`src/rtl/mode_timer_core_pkg.sv`:
```
// Shared definitions for the two-mode minutes:seconds timer core.
// State encoding, time limits, count-direction constants and preset clamp helper.
package mode_timer_core_pkg;

  localparam logic [1:0] ST_IDLE  = 2'd0;
  localparam logic [1:0] ST_RUN   = 2'd1;
  localparam logic [1:0] ST_PAUSE = 2'd2;
  localparam logic [1:0] ST_DONE  = 2'd3;

  localparam logic [5:0] MAX_SEC = 6'd59;

  localparam logic MODE_UP   = 1'b0;
  localparam logic MODE_DOWN = 1'b1;

  typedef struct packed {
    logic [6:0] min;
    logic [5:0] sec;
  } mmss_t;

  localparam mmss_t MMSS_ZERO = '{min: 7'd0, sec: 6'd0};

  // Saturate an out-of-range countdown preset to the largest displayable time.
  function automatic mmss_t clamp_preset(input logic [6:0] pmin,
                                         input logic [5:0] psec,
                                         input logic [6:0] max_min);
    mmss_t r;
    r.min = (pmin > max_min) ? max_min : pmin;
    r.sec = (psec > MAX_SEC) ? MAX_SEC : psec;
    return r;
  endfunction

  function automatic logic is_zero(input mmss_t t);
    return (t.min == 7'd0) && (t.sec == 6'd0);
  endfunction

endpackage

```
`src/rtl/mode_timer_core_tick_prescaler.sv`:
```
// Divides clk by the selected period; tick is combinational so the time
// counter can update on the same edge the prescaler wraps.
module mode_timer_core_tick_prescaler
  import mode_timer_core_pkg::*;
#(
  parameter int PERIOD_W = 25
) (
  input  logic                clk,
  input  logic                rst_n,
  input  logic [PERIOD_W-1:0] period,
  input  logic                en,
  input  logic                clr,
  output logic                tick
);

  localparam logic [PERIOD_W-1:0] ZERO_P = {PERIOD_W{1'b0}};
  localparam logic [PERIOD_W-1:0] ONE_P  = {{(PERIOD_W-1){1'b0}}, 1'b1};

  logic [PERIOD_W-1:0] cnt_r;
  logic [PERIOD_W-1:0] last_s;

  // Last count value before wrap; period 0 behaves like period 1. The >= in the
  // tick compare lets a shrinking period fire immediately instead of wrapping.
  always_comb begin
    if (period == ZERO_P) begin
      last_s = ZERO_P;
    end else begin
      last_s = period - ONE_P;
    end
    tick = en && (cnt_r >= last_s);
  end

  // Prescale counter: cleared on request, advances only while enabled.
  always_ff @(posedge clk) begin
    if (!rst_n) begin
      cnt_r <= ZERO_P;
    end else if (clr) begin
      cnt_r <= ZERO_P;
    end else if (en) begin
      if (tick) begin
        cnt_r <= ZERO_P;
      end else begin
        cnt_r <= cnt_r + ONE_P;
      end
    end else begin
      cnt_r <= cnt_r;
    end
  end

endmodule

```
`src/rtl/mode_timer_core.sv`:
```
// Two-mode (stopwatch / countdown) minutes:seconds timer core: control FSM,
// min:sec counter and the one-second prescaler instance.
module mode_timer_core
  import mode_timer_core_pkg::*;
#(
  parameter int PERIOD_W = 25,
  parameter int MAX_MIN  = 99
) (
  input  logic                clk,
  input  logic                rst_n,
  input  logic [PERIOD_W-1:0] period,
  input  logic                mode,
  input  logic                start,
  input  logic                stop,
  input  logic                clear,
  input  logic [6:0]          preset_min,
  input  logic [5:0]          preset_sec,
  output logic [6:0]          minutes,
  output logic [5:0]          seconds,
  output logic                tick,
  output logic                running,
  output logic                expired
);

  localparam logic [6:0] MAX_MIN_L = 7'(MAX_MIN);

  logic [1:0] state_r;
  logic [1:0] state_nxt_s;
  mmss_t      time_r;
  mmss_t      time_nxt_s;
  logic       mode_q_r;
  logic       mode_nxt_s;
  logic       tick_r;
  logic       running_r;
  logic       expired_r;
  logic       ps_en_s;
  logic       ps_clr_s;
  logic       ps_tick_s;

  // Prescaler counts only in an undisturbed RUN cycle and sits at zero in IDLE.
  assign ps_en_s  = (state_r == ST_RUN) && !clear && !stop;
  assign ps_clr_s = clear || (state_r == ST_IDLE);

  mode_timer_core_tick_prescaler #(
    .PERIOD_W (PERIOD_W)
  ) u_prescaler (
    .clk    (clk),
    .rst_n  (rst_n),
    .period (period),
    .en     (ps_en_s),
    .clr    (ps_clr_s),
    .tick   (ps_tick_s)
  );

  // Next-state, next-time and direction latch; clear outranks stop outranks start.
  always_comb begin
    state_nxt_s = state_r;
    time_nxt_s  = time_r;
    mode_nxt_s  = mode_q_r;
    if (clear) begin
      state_nxt_s = ST_IDLE;
      if (mode == MODE_DOWN) begin
        time_nxt_s = clamp_preset(preset_min, preset_sec, MAX_MIN_L);
      end else begin
        time_nxt_s = MMSS_ZERO;
      end
    end else begin
      case (state_r)
        ST_IDLE: begin
          if (start) begin
            mode_nxt_s = mode;
            if ((mode == MODE_DOWN) && is_zero(time_r)) begin
              state_nxt_s = ST_DONE;
            end else begin
              state_nxt_s = ST_RUN;
            end
          end else begin
            state_nxt_s = ST_IDLE;
          end
        end
        ST_RUN: begin
          if (stop) begin
            state_nxt_s = ST_PAUSE;
          end else if (!ps_tick_s) begin
            state_nxt_s = ST_RUN;
          end else if (mode_q_r == MODE_UP) begin
            if ((time_r.min == MAX_MIN_L) && (time_r.sec == MAX_SEC)) begin
              state_nxt_s = ST_DONE;
            end else if (time_r.sec == MAX_SEC) begin
              time_nxt_s.sec = 6'd0;
              time_nxt_s.min = time_r.min + 7'd1;
            end else begin
              time_nxt_s.sec = time_r.sec + 6'd1;
            end
          end else begin
            // Countdown finishes on the edge that lands on 00:00.
            if (is_zero(time_r)) begin
              state_nxt_s = ST_DONE;
            end else if (time_r.sec == 6'd0) begin
              time_nxt_s.sec = MAX_SEC;
              time_nxt_s.min = time_r.min - 7'd1;
            end else begin
              time_nxt_s.sec = time_r.sec - 6'd1;
              if ((time_r.min == 7'd0) && (time_r.sec == 6'd1)) begin
                state_nxt_s = ST_DONE;
              end else begin
                state_nxt_s = ST_RUN;
              end
            end
          end
        end
        ST_PAUSE: begin
          if (start) begin
            state_nxt_s = ST_RUN;
          end else begin
            state_nxt_s = ST_PAUSE;
          end
        end
        ST_DONE: begin
          state_nxt_s = ST_DONE;
        end
        default: begin
          state_nxt_s = ST_IDLE;
        end
      endcase
    end
  end

  // State, time and registered status outputs.
  always_ff @(posedge clk) begin
    if (!rst_n) begin
      state_r   <= ST_IDLE;
      time_r    <= MMSS_ZERO;
      mode_q_r  <= MODE_UP;
      tick_r    <= 1'b0;
      running_r <= 1'b0;
      expired_r <= 1'b0;
    end else begin
      state_r   <= state_nxt_s;
      time_r    <= time_nxt_s;
      mode_q_r  <= mode_nxt_s;
      tick_r    <= ps_tick_s;
      running_r <= (state_nxt_s == ST_RUN);
      expired_r <= (state_nxt_s == ST_DONE);
    end
  end

  assign minutes = time_r.min;
  assign seconds = time_r.sec;
  assign tick    = tick_r;
  assign running = running_r;
  assign expired = expired_r;

endmodule

```
`config.mk`:
```
export PLATFORM = asap7
export DESIGN_NAME = mode_timer_core
export DESIGN_NICKNAME = d
export VERILOG_FILES = /design/src/rtl/mode_timer_core_pkg.sv /design/src/rtl/mode_timer_core_tick_prescaler.sv /design/src/rtl/mode_timer_core.sv
export SDC_FILE = /design/constraint.sdc
export NUM_CORES = 1
export LEC_CHECK = 0
export ABC_CLOCK_PERIOD_IN_PS = 629
export BUFFER_PORTS_ARGS = -buffer_cell BUFx2_ASAP7_75t_R
export CAP_MARGIN = 20
export CELL_PAD_IN_SITES_DETAIL_PLACEMENT = 1
export CELL_PAD_IN_SITES_GLOBAL_PLACEMENT = 2
export CORE_UTILIZATION = 38
export CORNER = TC
export DETAILED_ROUTE_END_ITERATION = 10
export PLACE_DENSITY_LB_ADDON = 0.1
export REMOVE_ABC_BUFFERS = 1
export SYNTH_ARGS = -nofsm -noshare
export SYNTH_HDL_FRONTEND = slang
export SYNTH_SLANG_ARGS = --single-unit
```
`constraint.sdc`:
```
# times in ps, capacitances in fF
create_clock -name clk -period 629 [get_ports clk]
set_input_delay 125.8 -clock clk [delete_from_list [all_inputs] [get_ports clk]]
set_output_delay 125.8 -clock clk [all_outputs]
set_load 2 [all_outputs]
```
After elaboration in Yosys (flattened, before gate mapping)
Cells that the tools add are included.
Word-level totals
  register bits after elaboration: 44
  latch bits: 0
  bits in writable memories: 0
  memory bits (read-only): 0
  input port bits: 44
  output and inout port bits: 16
  word-level logic and storage cells: 80
  memories: 0
Cells by class
  add/sub/neg operators: 6
  multiply operators: 0
  divide/modulo/power cells: 0
  magnitude comparators: 3
  eq/ne operators: 12
  shift-type cells: 0
  mux-type cells: 28
  bitwise gates (word level): 2
  reductions and logical operators: 21
Operator list (count)
  $mux 13: 8
  $mux 25: 2
  $add 25x1->25 const B: 1
  $ge 25x25->1: 1
  $logic_not 25->1: 1
  $sub 25x1->25 const B: 1
  $mux 2: 11
  $mux 7: 3
  $mux 6: 3
  $pmux 2 s4: 1
  $add 7x1->7 const B: 1
  $eq 7x7->1 const B: 1
  $gt 7x7->1 const B: 1
  $logic_and 1x1->1: 7
  $logic_not 7->1: 1
  $reduce_and 7->1: 1
  $sub 7x1->7 const B: 1
  $add 6x1->6 const B: 1
  $eq 2x2->1 const B: 3
  $eq 6x1->1 const B: 1
  $eq 6x6->1 const B: 1
  $gt 6x6->1 const B: 1
  $logic_not 6->1: 1
  $ne 3x3->1 const B: 2
  other kinds (13): 17

Longest topological paths before layout
Gate-level depths: netlist of run 1.
  depth after elaboration: 11
  depth in mapped cells: 16
  gate-level depth less buffers: 10

Modules after synthesis
From an unflattened synthesis of run 1, not the netlist that was laid out.
Unflattened totals
  cells, all modules: 540
  area total of the unflattened synthesis: 64.633 µm²
Modules (own cells, without submodules)
  mode_timer_core_tick_prescaler: times used 1, cells an instance 351, area each 42.530 µm², seq. area each 7.290 µm²
  mode_timer_core: times used 1, cells an instance 189, area each 22.103 µm², seq. area each 5.540 µm²

Least setup slack after synthesis of run 1
No wires, ideal clock.
  path kind: input -> register
  start: in period[8]
  end: reg u_prescaler.cnt_r[9]
  library setup time: 20.5 ps
  arrival time: 560.7 ps
  required time: 608.5 ps
  path slack: 47.8 ps
  stages: 16
  path buffers: 6
  cell sequence: BUFx4f > OR4x1 > BUFx3 > OR4x1 > BUFx3 > OA21x2 > OR3x1 > NAND3x1 > OA21x2 > OR5x1 > OA211x2 > BUFx4f > AO21x1 > BUFx3 > BUFx4f > AND4x2
Between the ends
  longest elaborated chain between the ends: 5
  elaborated cells between the ends (all ways): 6
  those cells by class: add/sub: 1; order compare: 1; mux: 2; reduce/logical: 2
RTL lines
  start, declared: RTL line mode_timer_core.sv:11  | input logic [PERIOD_W-1:0] period,
  $sub 25x1->25 or $logic_not 25->1 (tied branches): RTL line mode_timer_core_tick_prescaler.sv:28, mode_timer_core_tick_prescaler.sv:25
  $mux 25 (*): RTL line mode_timer_core_tick_prescaler.sv:25  | if (period == ZERO_P) begin
  $ge 25x25->1 (*): RTL line mode_timer_core_tick_prescaler.sv:30  | tick = en && (cnt_r >= last_s);
  $logic_and 1x1->1 (*): RTL line mode_timer_core_tick_prescaler.sv:30
  $mux 25 (*): RTL line mode_timer_core_tick_prescaler.sv:40  | if (tick) begin
  end signal, assigned: RTL line mode_timer_core_tick_prescaler.sv:43  | cnt_r <= cnt_r + ONE_P;
  end signal, assigned: RTL line mode_timer_core_tick_prescaler.sv:46  | cnt_r <= cnt_r;
  end, declared: RTL line mode_timer_core_tick_prescaler.sv:19  | logic [PERIOD_W-1:0] cnt_r;
Mark *: on every way between the ends. The rest lies on a longest branch, timed or not.
A chain may end at the register's enable or synchronous reset.

Worst setup path in the final report of run 1
  start: in period[3]
  end: reg u_prescaler.cnt_r[12]
Same word-level chain as after synthesis.

==> impl_metrics.toml, run 1 <==
[timing]
worst_slew_pin_slew_ps = 109
rsz0062_at_grt = "no"
drv_slew = 0
setup_tns_ps = 0
setup_violations = 0
slew_headroom = 0.660
skew_ps = 3.75
hold_viol = 0
whs_ps = 69.9
worst_slack_ps = 67.0
min_period_ps = 562
post-route-period-util = 0.894
max_clock_freq_mhz = 1780

[routing]
drc = 0
viasPerCell = 7.72
drtIter0Drc = 113
wl_per_cell_um = 2.33
wl_m2_um = 664
wl_um = 1640
ant_nets = 0
wl_m4_um = 80
route.m3.wl_um = 858
vias = 5418
detail_route.first_pass.iterations = 3

[power]
pwr-share-seq = 0.473
p_comb_frac = 0.291
p_leak_nw = 62.4
p_int_w = 0.000129
power_density_nw_per_um2 = 2640
clkPwrFrac = 0.235
netSwitchingFraction = 0.314
power.net_switching_w = 0.0000591
ir_drop_mv = 0.968

[critical_path]
crit_path_end_kind = "flip-flop"
critPathLaunch = "period[3]"
critical_path_class = "input pin to flip-flop"
cpPeakStageDelay_ps = 70
worst_setup_path_start_kind = "input pin"
crit_fanout = 21
r2r_start = "state_r[0]"
crit_slowest_cell = "OR5x1"
crit_chain = "BUFx2, OR5x1, OR3x1, OR3x1, BUFx3, OA211x2, AOI22x1, OA21x2, OR4x1, OA211x2, AO21x1, BUFx3, AND4x2"
critPathArrivalTime_ps = 608
rr_worst_depth = 10
worstPathRequired_ps = 675

[synthesis]
synthCells = 558
yosysUniqueCellTypes = 41
netlist_area_um2 = 64.9
async_flop_share = 0
syn_area_per_cell_um2 = 0.116
yosys_register_bits = 44
ys_seq_area_frac = 0.198
ys_warn_count = 1
synth_top_flop_cell = "DFFHQNx1"

[final_layout]
fin_area_um2 = 71.4
area_growth_pct = 9.95
antennaDiodeCount = 0
instances_no_fill = 702
final_nets = 651
drive_gt1_frac = 0.398

[min_path]
hold_path_class = "flip-flop to flip-flop"
hold_depth = 2
hold_start = "u_prescaler.cnt_r[19]"

[floorplan]
row_count = 48
fp.dieH_um = 15.1
start_util = 0.385
io_pins = 60
die_area_um2 = 227
coreArea_um2 = 169
die_w_um = 15.1

[clock_network]
numCtsBuffers = 5
cts.clk_slew.worst_paths_ps = 27
post_cts_resized = 0
cts_tree = "done"
clock_path_buffers = 2
clockRootBuffer = "BUFx4"
clock_latency_ps = 59
postCtsSetupBuffers = 0
cts_hold_buf = 0
numClockSinks = 44
h-tree-depth = 2

[global_routing]
grt.overflow.total = 0
first_global_vias = 5118
grt_pass1_wl_um = 2550
track_usage = 0.0861
grt_max_degree = 26

[place]
gp_congestion = 0.547
hpwlAfterDp_um = 1320
dp_worst_setup_slack_ps = 7.64
port_buffers = 59
dp_cells = 695
place_area_um2 = 70.7

[flow_run]
cap_viol_max_count = 0

[status]
status = "completed"
## path summary, 6_finish.rpt
check,to,slack [ps]
worst max-delay path,u_prescaler.cnt_r[12],67
worst min-delay path,u_prescaler.cnt_r[19],70
worst min register to register,u_prescaler.cnt_r[19],70
worst max register to register,u_prescaler.cnt_r[24],102
## synth_stat cells, types with 2 or more instances
cell	n	area, um2
XNOR2x1	2	0.350
OAI21x1	24	2.80
OR4x1	25	2.55
AOI21x1	4	0.467
AOI221x1	2	0.408
OA33x2	2	0.292
AND2x2	22	1.92
NAND3x1	5	0.802
OR5x1	11	1.28
OA21x2	29	2.96
OR2x2	21	1.84
DFFHQNx1	44	12.8
NAND2x1	26	2.27
OA211x2	28	3.27
BUFx3	4	0.350
BUFx2	27	1.97
AND3x1	27	2.36
AND4x1	22	2.25
AO32x1	8	0.933
INVx1	63	2.76
NOR3x1	4	0.642
AO21x1	31	2.71
AND4x2	5	0.583
OR3x1	34	2.97
AO221x1	6	0.875
BUFx4f	4	0.467
AOI211x1	8	1.40
XNOR2x2	26	4.17
AND5x1	3	0.350
MAJx2	2	0.262
XOR2x2	4	0.642
NOR2x1	13	1.14
OA22x2	5	0.729
OA31x2	10	2.19
## sequential cells by signal, indices dropped and copies added, names as in the netlist
name               cells
minutes                7
u_prescaler.cnt_r     25
expired                1
seconds                6
state_r                2
tick                   1
running                1
mode_q_r               1
## kinds of logic after synthesis
group           count (synthesis)  synth area share
flops                          44             0.198
compound gates                161             0.303
buf+inv                        99            0.0876
fa+ha+maj                       3           0.00719
xor+xnor                       32            0.0795
simple gates                  219             0.325
## power groups by stage
stage               Clock [W]  Sequential [W]  Combinational [W]
floorplan                   0       0.0000918          0.0000386
global placement            0       0.0000927          0.0000544
detailed placement          0       0.0000926          0.0000548
CTS                 0.0000453       0.0000891          0.0000551
global route        0.0000484       0.0000893          0.0000574
finish              0.0000443       0.0000891          0.0000548
## per-stage QoR
step	utilization	power (W)
2_1_floorplan	-	0.000130
3_3_place_gp	0.419	0.000147
3_5_place_dp	0.419	0.000147
4_1_cts	0.423	0.000189
5_1_grt	0.423	0.000195
6_report	0.423	0.000188
## layout by cell type, fill, tap and decap left out, types with 2 or more instances in the layout
cell type,count
AND2x2,22
AND3x1,27
AND4x1,22
AND4x2,5
AND5x1,3
AO21x1,31
AO221x1,6
AO32x1,8
AOI211x1,8
AOI21x1,4
AOI221x1,2
BUFx2,59
BUFx3,17
BUFx4,5
DFFHQNx1,44
INVx1,63
INVx3,2
MAJx2,2
NAND2x1,26
NAND3x1,5
NOR2x1,13
NOR3x1,4
OA211x2,28
OA21x2,29
OA22x2,5
OA31x2,10
OA33x2,2
OAI21x1,24
OR2x2,21
OR3x1,34
OR4x1,25
OR5x1,11
XNOR2x1,2
XNOR2x2,26
XOR2x2,4
## worst max-delay path, delay by kind of cell
| kind | cells | cell delay (ps) |
|---|---|---|
| buffers and inverters | 3 | 95 |
| AOI/OAI and AO/OA | 5 | 162 |
| and+or+nand+nor | 5 | 208 |
## layer usage
layer,share of wire,GRT usage
M2,0.41,0.187
M3,0.52,0.190
M5,0.021,0.0201
M7,0,0
M4,0.049,0.0151
M6,0,0
## cell type report
cell class	instances	area, um2
Clock buffer	5	0.510
Clock inverter	2	0.146
Fill cell	1148	97.3
Inverter	63	2.76
Multi-Input combinational cell	415	46.4
Sequential cell	44	12.8
Tap cell	96	2.80
Timing Repair Buffer	77	5.93
(Power assumes the default switching activity.)
==> run 2: changes to the inputs <==
--- a/config.mk
+++ b/config.mk
@@ -5,6 +5,7 @@
 export SDC_FILE = /design/constraint.sdc
 export NUM_CORES = 1
 export LEC_CHECK = 0
+export ABC_AREA = 1
 export ABC_CLOCK_PERIOD_IN_PS = 629
 export BUFFER_PORTS_ARGS = -buffer_cell BUFx2_ASAP7_75t_R
 export CAP_MARGIN = 20
@@ -15,6 +16,7 @@
 export DETAILED_ROUTE_END_ITERATION = 10
 export PLACE_DENSITY_LB_ADDON = 0.1
 export REMOVE_ABC_BUFFERS = 1
+export SLEW_MARGIN = 10
 export SYNTH_ARGS = -nofsm -noshare
 export SYNTH_HDL_FRONTEND = slang
 export SYNTH_SLANG_ARGS = --single-unit
==> impl_metrics.toml, run 2 <==
[clock_network]
clock_path_buffers = 2
postCtsSetupBuffers = 0
cts.clk_slew.worst_paths_ps = 28
cts_tree = "done"
cts_hold_buf = 0
h-tree-depth = 2
numCtsBuffers = 5
post_cts_resized = 0
numClockSinks = 44
clock_latency_ps = 60
clockRootBuffer = "BUFx4"

[critical_path]
crit_fanout = 11
crit_path_end_kind = "flip-flop"
worst_setup_path_start_kind = "input pin"
r2r_end = "u_prescaler.cnt_r[22]"
r2r_start = "state_r[0]"
rr_worst_depth = 16
critical_path_class = "input pin to flip-flop"
worstPathRequired_ps = 677
r2r_setup_slack_ps = 158
critPathArrivalTime_ps = 587

[final_layout]
area_growth_pct = 10.6
antennaDiodeCount = 0
final_nets = 775
drive_gt1_frac = 0.250
layout_common_cells = "INVx1 (105), NAND2x1 (80), NOR2x1 (75)"
layout.cells.most_common = "INVx1"
largest_reg_flops = 25
regMostFlops = "u_prescaler.cnt_r"
nFillCells = 1341

[synthesis]
ys_warn_count = 1
synth_top_cell_by_area = "DFFHQNx1"
yosysMostFrequentCell = "INVx1"
yosysUniqueCellTypes = 37
async_flop_share = 0
syn_area_per_cell_um2 = 0.111
yosys-top-cells-area = "DFFHQNx1 (17%), NAND2x1 (9.4%), XOR2x2 (9.3%), OAI21x1 (9.1%), NOR2x1 (8.8%)"
yosys_register_bits = 44
synth_top_flop_cell = "DFFHQNx1"
synth_commonest_cells = "INVx1 (105), NAND2x1 (80), NOR2x1 (75), OAI21x1 (58), AOI21x1 (51)"
synth_top_area_frac = 0.172
netlist_area_um2 = 74.5
synthCells = 670
ys_seq_area_frac = 0.172

[power]
power_density_nw_per_um2 = 2640
clkPwrFrac = 0.295
netSwitchingFraction = 0.332
p_leak_nw = 66.8
p_comb_frac = 0.302
pwr-share-seq = 0.403
ir_drop_mv = 1.20
power.net_switching_w = 0.0000722
p_int_w = 0.000145

[status]
status = "completed"

[flow_run]
cap_viol_max_count = 0

[timing]
slew_headroom = 0.640
post-route-period-util = 0.857
worst_slack_ps = 89.8
hold_viol = 0
rsz0062_at_grt = "no"
min_period_ps = 539
worst_slew_pin_slew_ps = 115
setup_violations = 0
drv_slew = 0
skew_ps = 4.44
max_clock_freq_mhz = 1850
setup_tns_ps = 0

[place]
gp_congestion = 0.556
dp_worst_setup_slack_ps = 19.9
port_buffers = 59
hpwlAfterDp_um = 1430

[global_routing]
grt_pass1_wl_um = 2740
first_global_vias = 5646
track_usage = 0.0808
grt.overflow.total = 0
grt_max_degree = 19

[floorplan]
row_count = 51
start_util = 0.388
coreArea_um2 = 192
die_w_um = 16.0
die_area_um2 = 256
io_pins = 60
fp.dieH_um = 16.0

[routing]
vias = 5473
detail_route.first_pass.iterations = 4
viasPerCell = 6.57
ant_nets = 0
drtIter0Drc = 50
wl_um = 1690
wl_per_cell_um = 2.03
drc = 0

[min_path]
hold_path_class = "flip-flop to flip-flop"
hold_depth = 1
whs_endpoint = "seconds[1]"
hold_start = "seconds[1]"
[run 2: cell families (layout without fill, tap and decap cells)]
kind of cell,after synthesis,after routing,synth area share
adders and majority gates,3,3,0.00626
buffers and inverters,128,189,0.0881
DFF,44,44,0.172
and+or+nand+nor,291,291,0.392
AOI/OAI and AO/OA,159,159,0.244
xor gates and xnor gates,45,45,0.0973
[run 2: power by group through the flow]
stage                     logic (W)  clock network [W]  registers (W)
after detailed placement  0.0000659                  0      0.0000915
after floorplan           0.0000504                  0      0.0000910
after global routing      0.0000691          0.0000678      0.0000880
final                     0.0000657          0.0000643      0.0000878
after CTS                 0.0000662          0.0000657      0.0000879
after global placement    0.0000655                  0      0.0000915
[run 2: layer usage]
layer  wire (um)  share of wire  track usage  vias up
M1             -              -            -     2306
M2           714           0.42        0.182     3018
M3           876           0.52        0.177      134
M4            76          0.045       0.0148       15
M5            20          0.012       0.0127        0
M6             0              0            0        0
M7             0              0            0        -
[run 2: cell type report]
cell class,count,area (um2),share of cell area
multi-input cells,498,55.1,0.669
flip-flops and latches,44,12.8,0.156
repair buffers,71,5.41,0.0657
inverters,110,4.91,0.0597
well taps,102,2.97,0.0361
clock buffers,6,0.948,0.0115
clock inverters,2,0.190,0.00230
[run 2: worst max-delay path by stage]
stage / from / endpoint / slack (ps) / depth (start not counted)
floorplan: period[0] / seconds[1] / 19 / 17
global placement: period[10] / u_prescaler.cnt_r[1] / 28 / 20
detailed placement: period[10] / u_prescaler.cnt_r[1] / 20 / 19
CTS: period[10] / u_prescaler.cnt_r[8] / 88 / 19
global route: period[10] / u_prescaler.cnt_r[8] / 64 / 19
finish: period[10] / u_prescaler.cnt_r[8] / 90 / 19
[run 2: worst max-delay path: stages]
cell	delay, ps
BUFx2	19
NOR2x1	20
NAND2x1	25
NOR2x1	28
NAND2x2	21
BUFx3	30
NOR2x2	33
AOI21x1	33
XOR2x1	32
INVx1	13
NAND2x1	13
NOR2x1	17
NAND2x2	19
NOR2x1	17
NOR2x1	13
AOI21x1	14
BUFx3	29
NOR2x1	41
AND3x1	38
[run 2: per-stage QoR]
| stage | cells | cell area, um2 | power (W) | hold slack (ps) | utilization |
|---|---|---|---|---|---|
| after floorplan | 652 | 72.8 | 0.000141 | 57.4 | - |
| after global placement | 825 | 81.2 | 0.000157 | 59.6 | 0.423 |
| after detailed placement | 825 | 81.2 | 0.000157 | 60.8 | 0.423 |
| after CTS | 833 | 82.3 | 0.000220 | 60.3 | 0.429 |
| after global routing | 833 | 82.3 | 0.000225 | 64.3 | 0.429 |
| final | 833 | 82.3 | 0.000218 | 59.6 | 0.429 |
==> run 3: changes to the inputs <==
--- a/config.mk
+++ b/config.mk
@@ -6,12 +6,12 @@
 export NUM_CORES = 1
 export LEC_CHECK = 0
 export ABC_AREA = 1
-export ABC_CLOCK_PERIOD_IN_PS = 629
+export ABC_CLOCK_PERIOD_IN_PS = 620
 export BUFFER_PORTS_ARGS = -buffer_cell BUFx2_ASAP7_75t_R
 export CAP_MARGIN = 20
 export CELL_PAD_IN_SITES_DETAIL_PLACEMENT = 1
 export CELL_PAD_IN_SITES_GLOBAL_PLACEMENT = 2
-export CORE_UTILIZATION = 38
+export CORE_UTILIZATION = 29
 export CORNER = TC
 export DETAILED_ROUTE_END_ITERATION = 10
 export PLACE_DENSITY_LB_ADDON = 0.1
==> constraint.sdc (replaced) <==
# times in ps, capacitances in fF
create_clock -name clk -period 620 [get_ports clk]
set_input_delay 124 -clock clk [delete_from_list [all_inputs] [get_ports clk]]
set_output_delay 124 -clock clk [all_outputs]
set_load 2 [all_outputs]
==> impl_metrics.toml, run 3 (synthesized netlist as in run 2, its figures left out) <==
[status]
status = "completed"

[critical_path]
crit_fanout = 11
critical_path_class = "input pin to flip-flop"
critPathArrivalTime_ps = 586
critPathLaunch = "period[10]"
worst_setup_path_start_kind = "input pin"
r2r_start = "state_r[0]"
crit_path_end_kind = "flip-flop"
worstPathRequired_ps = 673

[floorplan]
coreArea_um2 = 255
die_w_um = 18.0
io_pins = 60
fp.dieH_um = 18.0
start_util = 0.292
die_area_um2 = 325
row_count = 59

[timing]
post-route-period-util = 0.859
setup_tns_ps = 0
worst_slew_pin_slew_ps = 117
slew_headroom = 0.634
hold_viol = 0
max_clock_freq_mhz = 1880
rsz0062_at_grt = "no"
min_period_ps = 533
skew_ps = 6.46
drv_slew = 0
setup_violations = 0

[routing]
wl_per_cell_um = 2.14
detail_route.first_pass.iterations = 3
viasPerCell = 6.59
wl_um = 1820
drc = 0
vias = 5586
ant_nets = 0
drtIter0Drc = 97

[global_routing]
first_global_vias = 5607
grt_pass1_wl_um = 2840
track_usage = 0.0679
grt_max_degree = 19
grt.overflow.total = 0

[clock_network]
clockRootBuffer = "BUFx4"
post_cts_resized = 0
clock_path_buffers = 2
numClockSinks = 44
postCtsSetupBuffers = 0
cts.clk_slew.worst_paths_ps = 27
cts_tree = "done"
numCtsBuffers = 5
clock_latency_ps = 61
h-tree-depth = 2
cts_hold_buf = 0

[place]
place_area_um2 = 81.6
gp_congestion = 0.542
hpwlAfterDp_um = 1560
port_buffers = 59

[power]
ir_drop_mv = 0.771
fin_total_pwr_w = 0.000204
power_density_nw_per_um2 = 2480
p_leak_nw = 65.8

[final_layout]
final_nets = 774
drive_gt1_frac = 0.249
antennaDiodeCount = 0
area_growth_pct = 10.5
regMostFlops = "u_prescaler.cnt_r"
layout.cells.most_common = "INVx1"
layout_common_cells = "INVx1 (105), NAND2x1 (80), NOR2x1 (75)"
largest_reg_flops = 25
fin_area_um2 = 82.3

[flow_run]
cap_viol_max_count = 0

[min_path]
hold_start = "seconds[1]"
hold_path_class = "flip-flop to flip-flop"
==> run 3: report_power, final <==
| part | internal, W | leakage (nW) | switching, W |
|---|---|---|---|
| registers | 0.0000861 | 9.70 | 0.00000306 |
| clock network | 0.0000167 | 0.827 | 0.0000311 |
| logic | 0.0000289 | 55.3 | 0.0000382 |
==> run 3: stage by stage <==
| stage | utilization | std cells | hold WS [ps] | setup slack [ps] |
|---|---|---|---|---|
| detailed placement | 0.320 | 840 | 61.2 | 24.1 |
| floorplan | - | 652 | 57.4 | 11.5 |
| CTS | 0.323 | 848 | 61.3 | 87.1 |
| finish | 0.323 | 848 | 61.2 | 87.2 |
| global placement | 0.320 | 840 | 60.9 | 33.3 |
| global route | 0.323 | 848 | 65.0 | 60.7 |
==> run 3: layer usage <==
layer	GRT usage	up-vias	wire, um
M1	-	2303	-
M6	0	0	0
M4	0.0117	28	70
M7	0	-	0
M5	0.0118	0	30
M3	0.148	144	931
M2	0.155	3111	784
==> run 3: area by class of cell <==
class	count	area, um2
tap	118	3.44
clock inverter	3	0.219
fill	1534	172
timing repair buffer	70	5.32
sequential	44	12.8
clock buffer	5	0.510
multi-input combinational	498	55.1
inverter	110	4.91
==> run 3: path summary, 6_finish.rpt <==
path | cells past startpoint | to | slack, ps
max | 20 | minutes[6] | 87
min | 1 | seconds[1] | 61
max reg2reg | 16 | u_prescaler.cnt_r[18] | 156
min reg2reg | 1 | seconds[1] | 61
==> run 3: worst max-delay path: stages <==
cell	delay, ps
BUFx2	19
NOR2x1	21
NAND2x1	25
NOR2x1	29
NAND2x2	37
INVx3	14
NAND2x2	35
BUFx3	37
OAI21x1	21
NAND2x1	17
AOI21x1	14
NAND2x1	19
NOR2x1	16
NAND2x1	14
NAND2x1	12
OAI21x1	38
AOI21x1	20
BUFx3	34
NAND3x1	19
AOI21x1	13
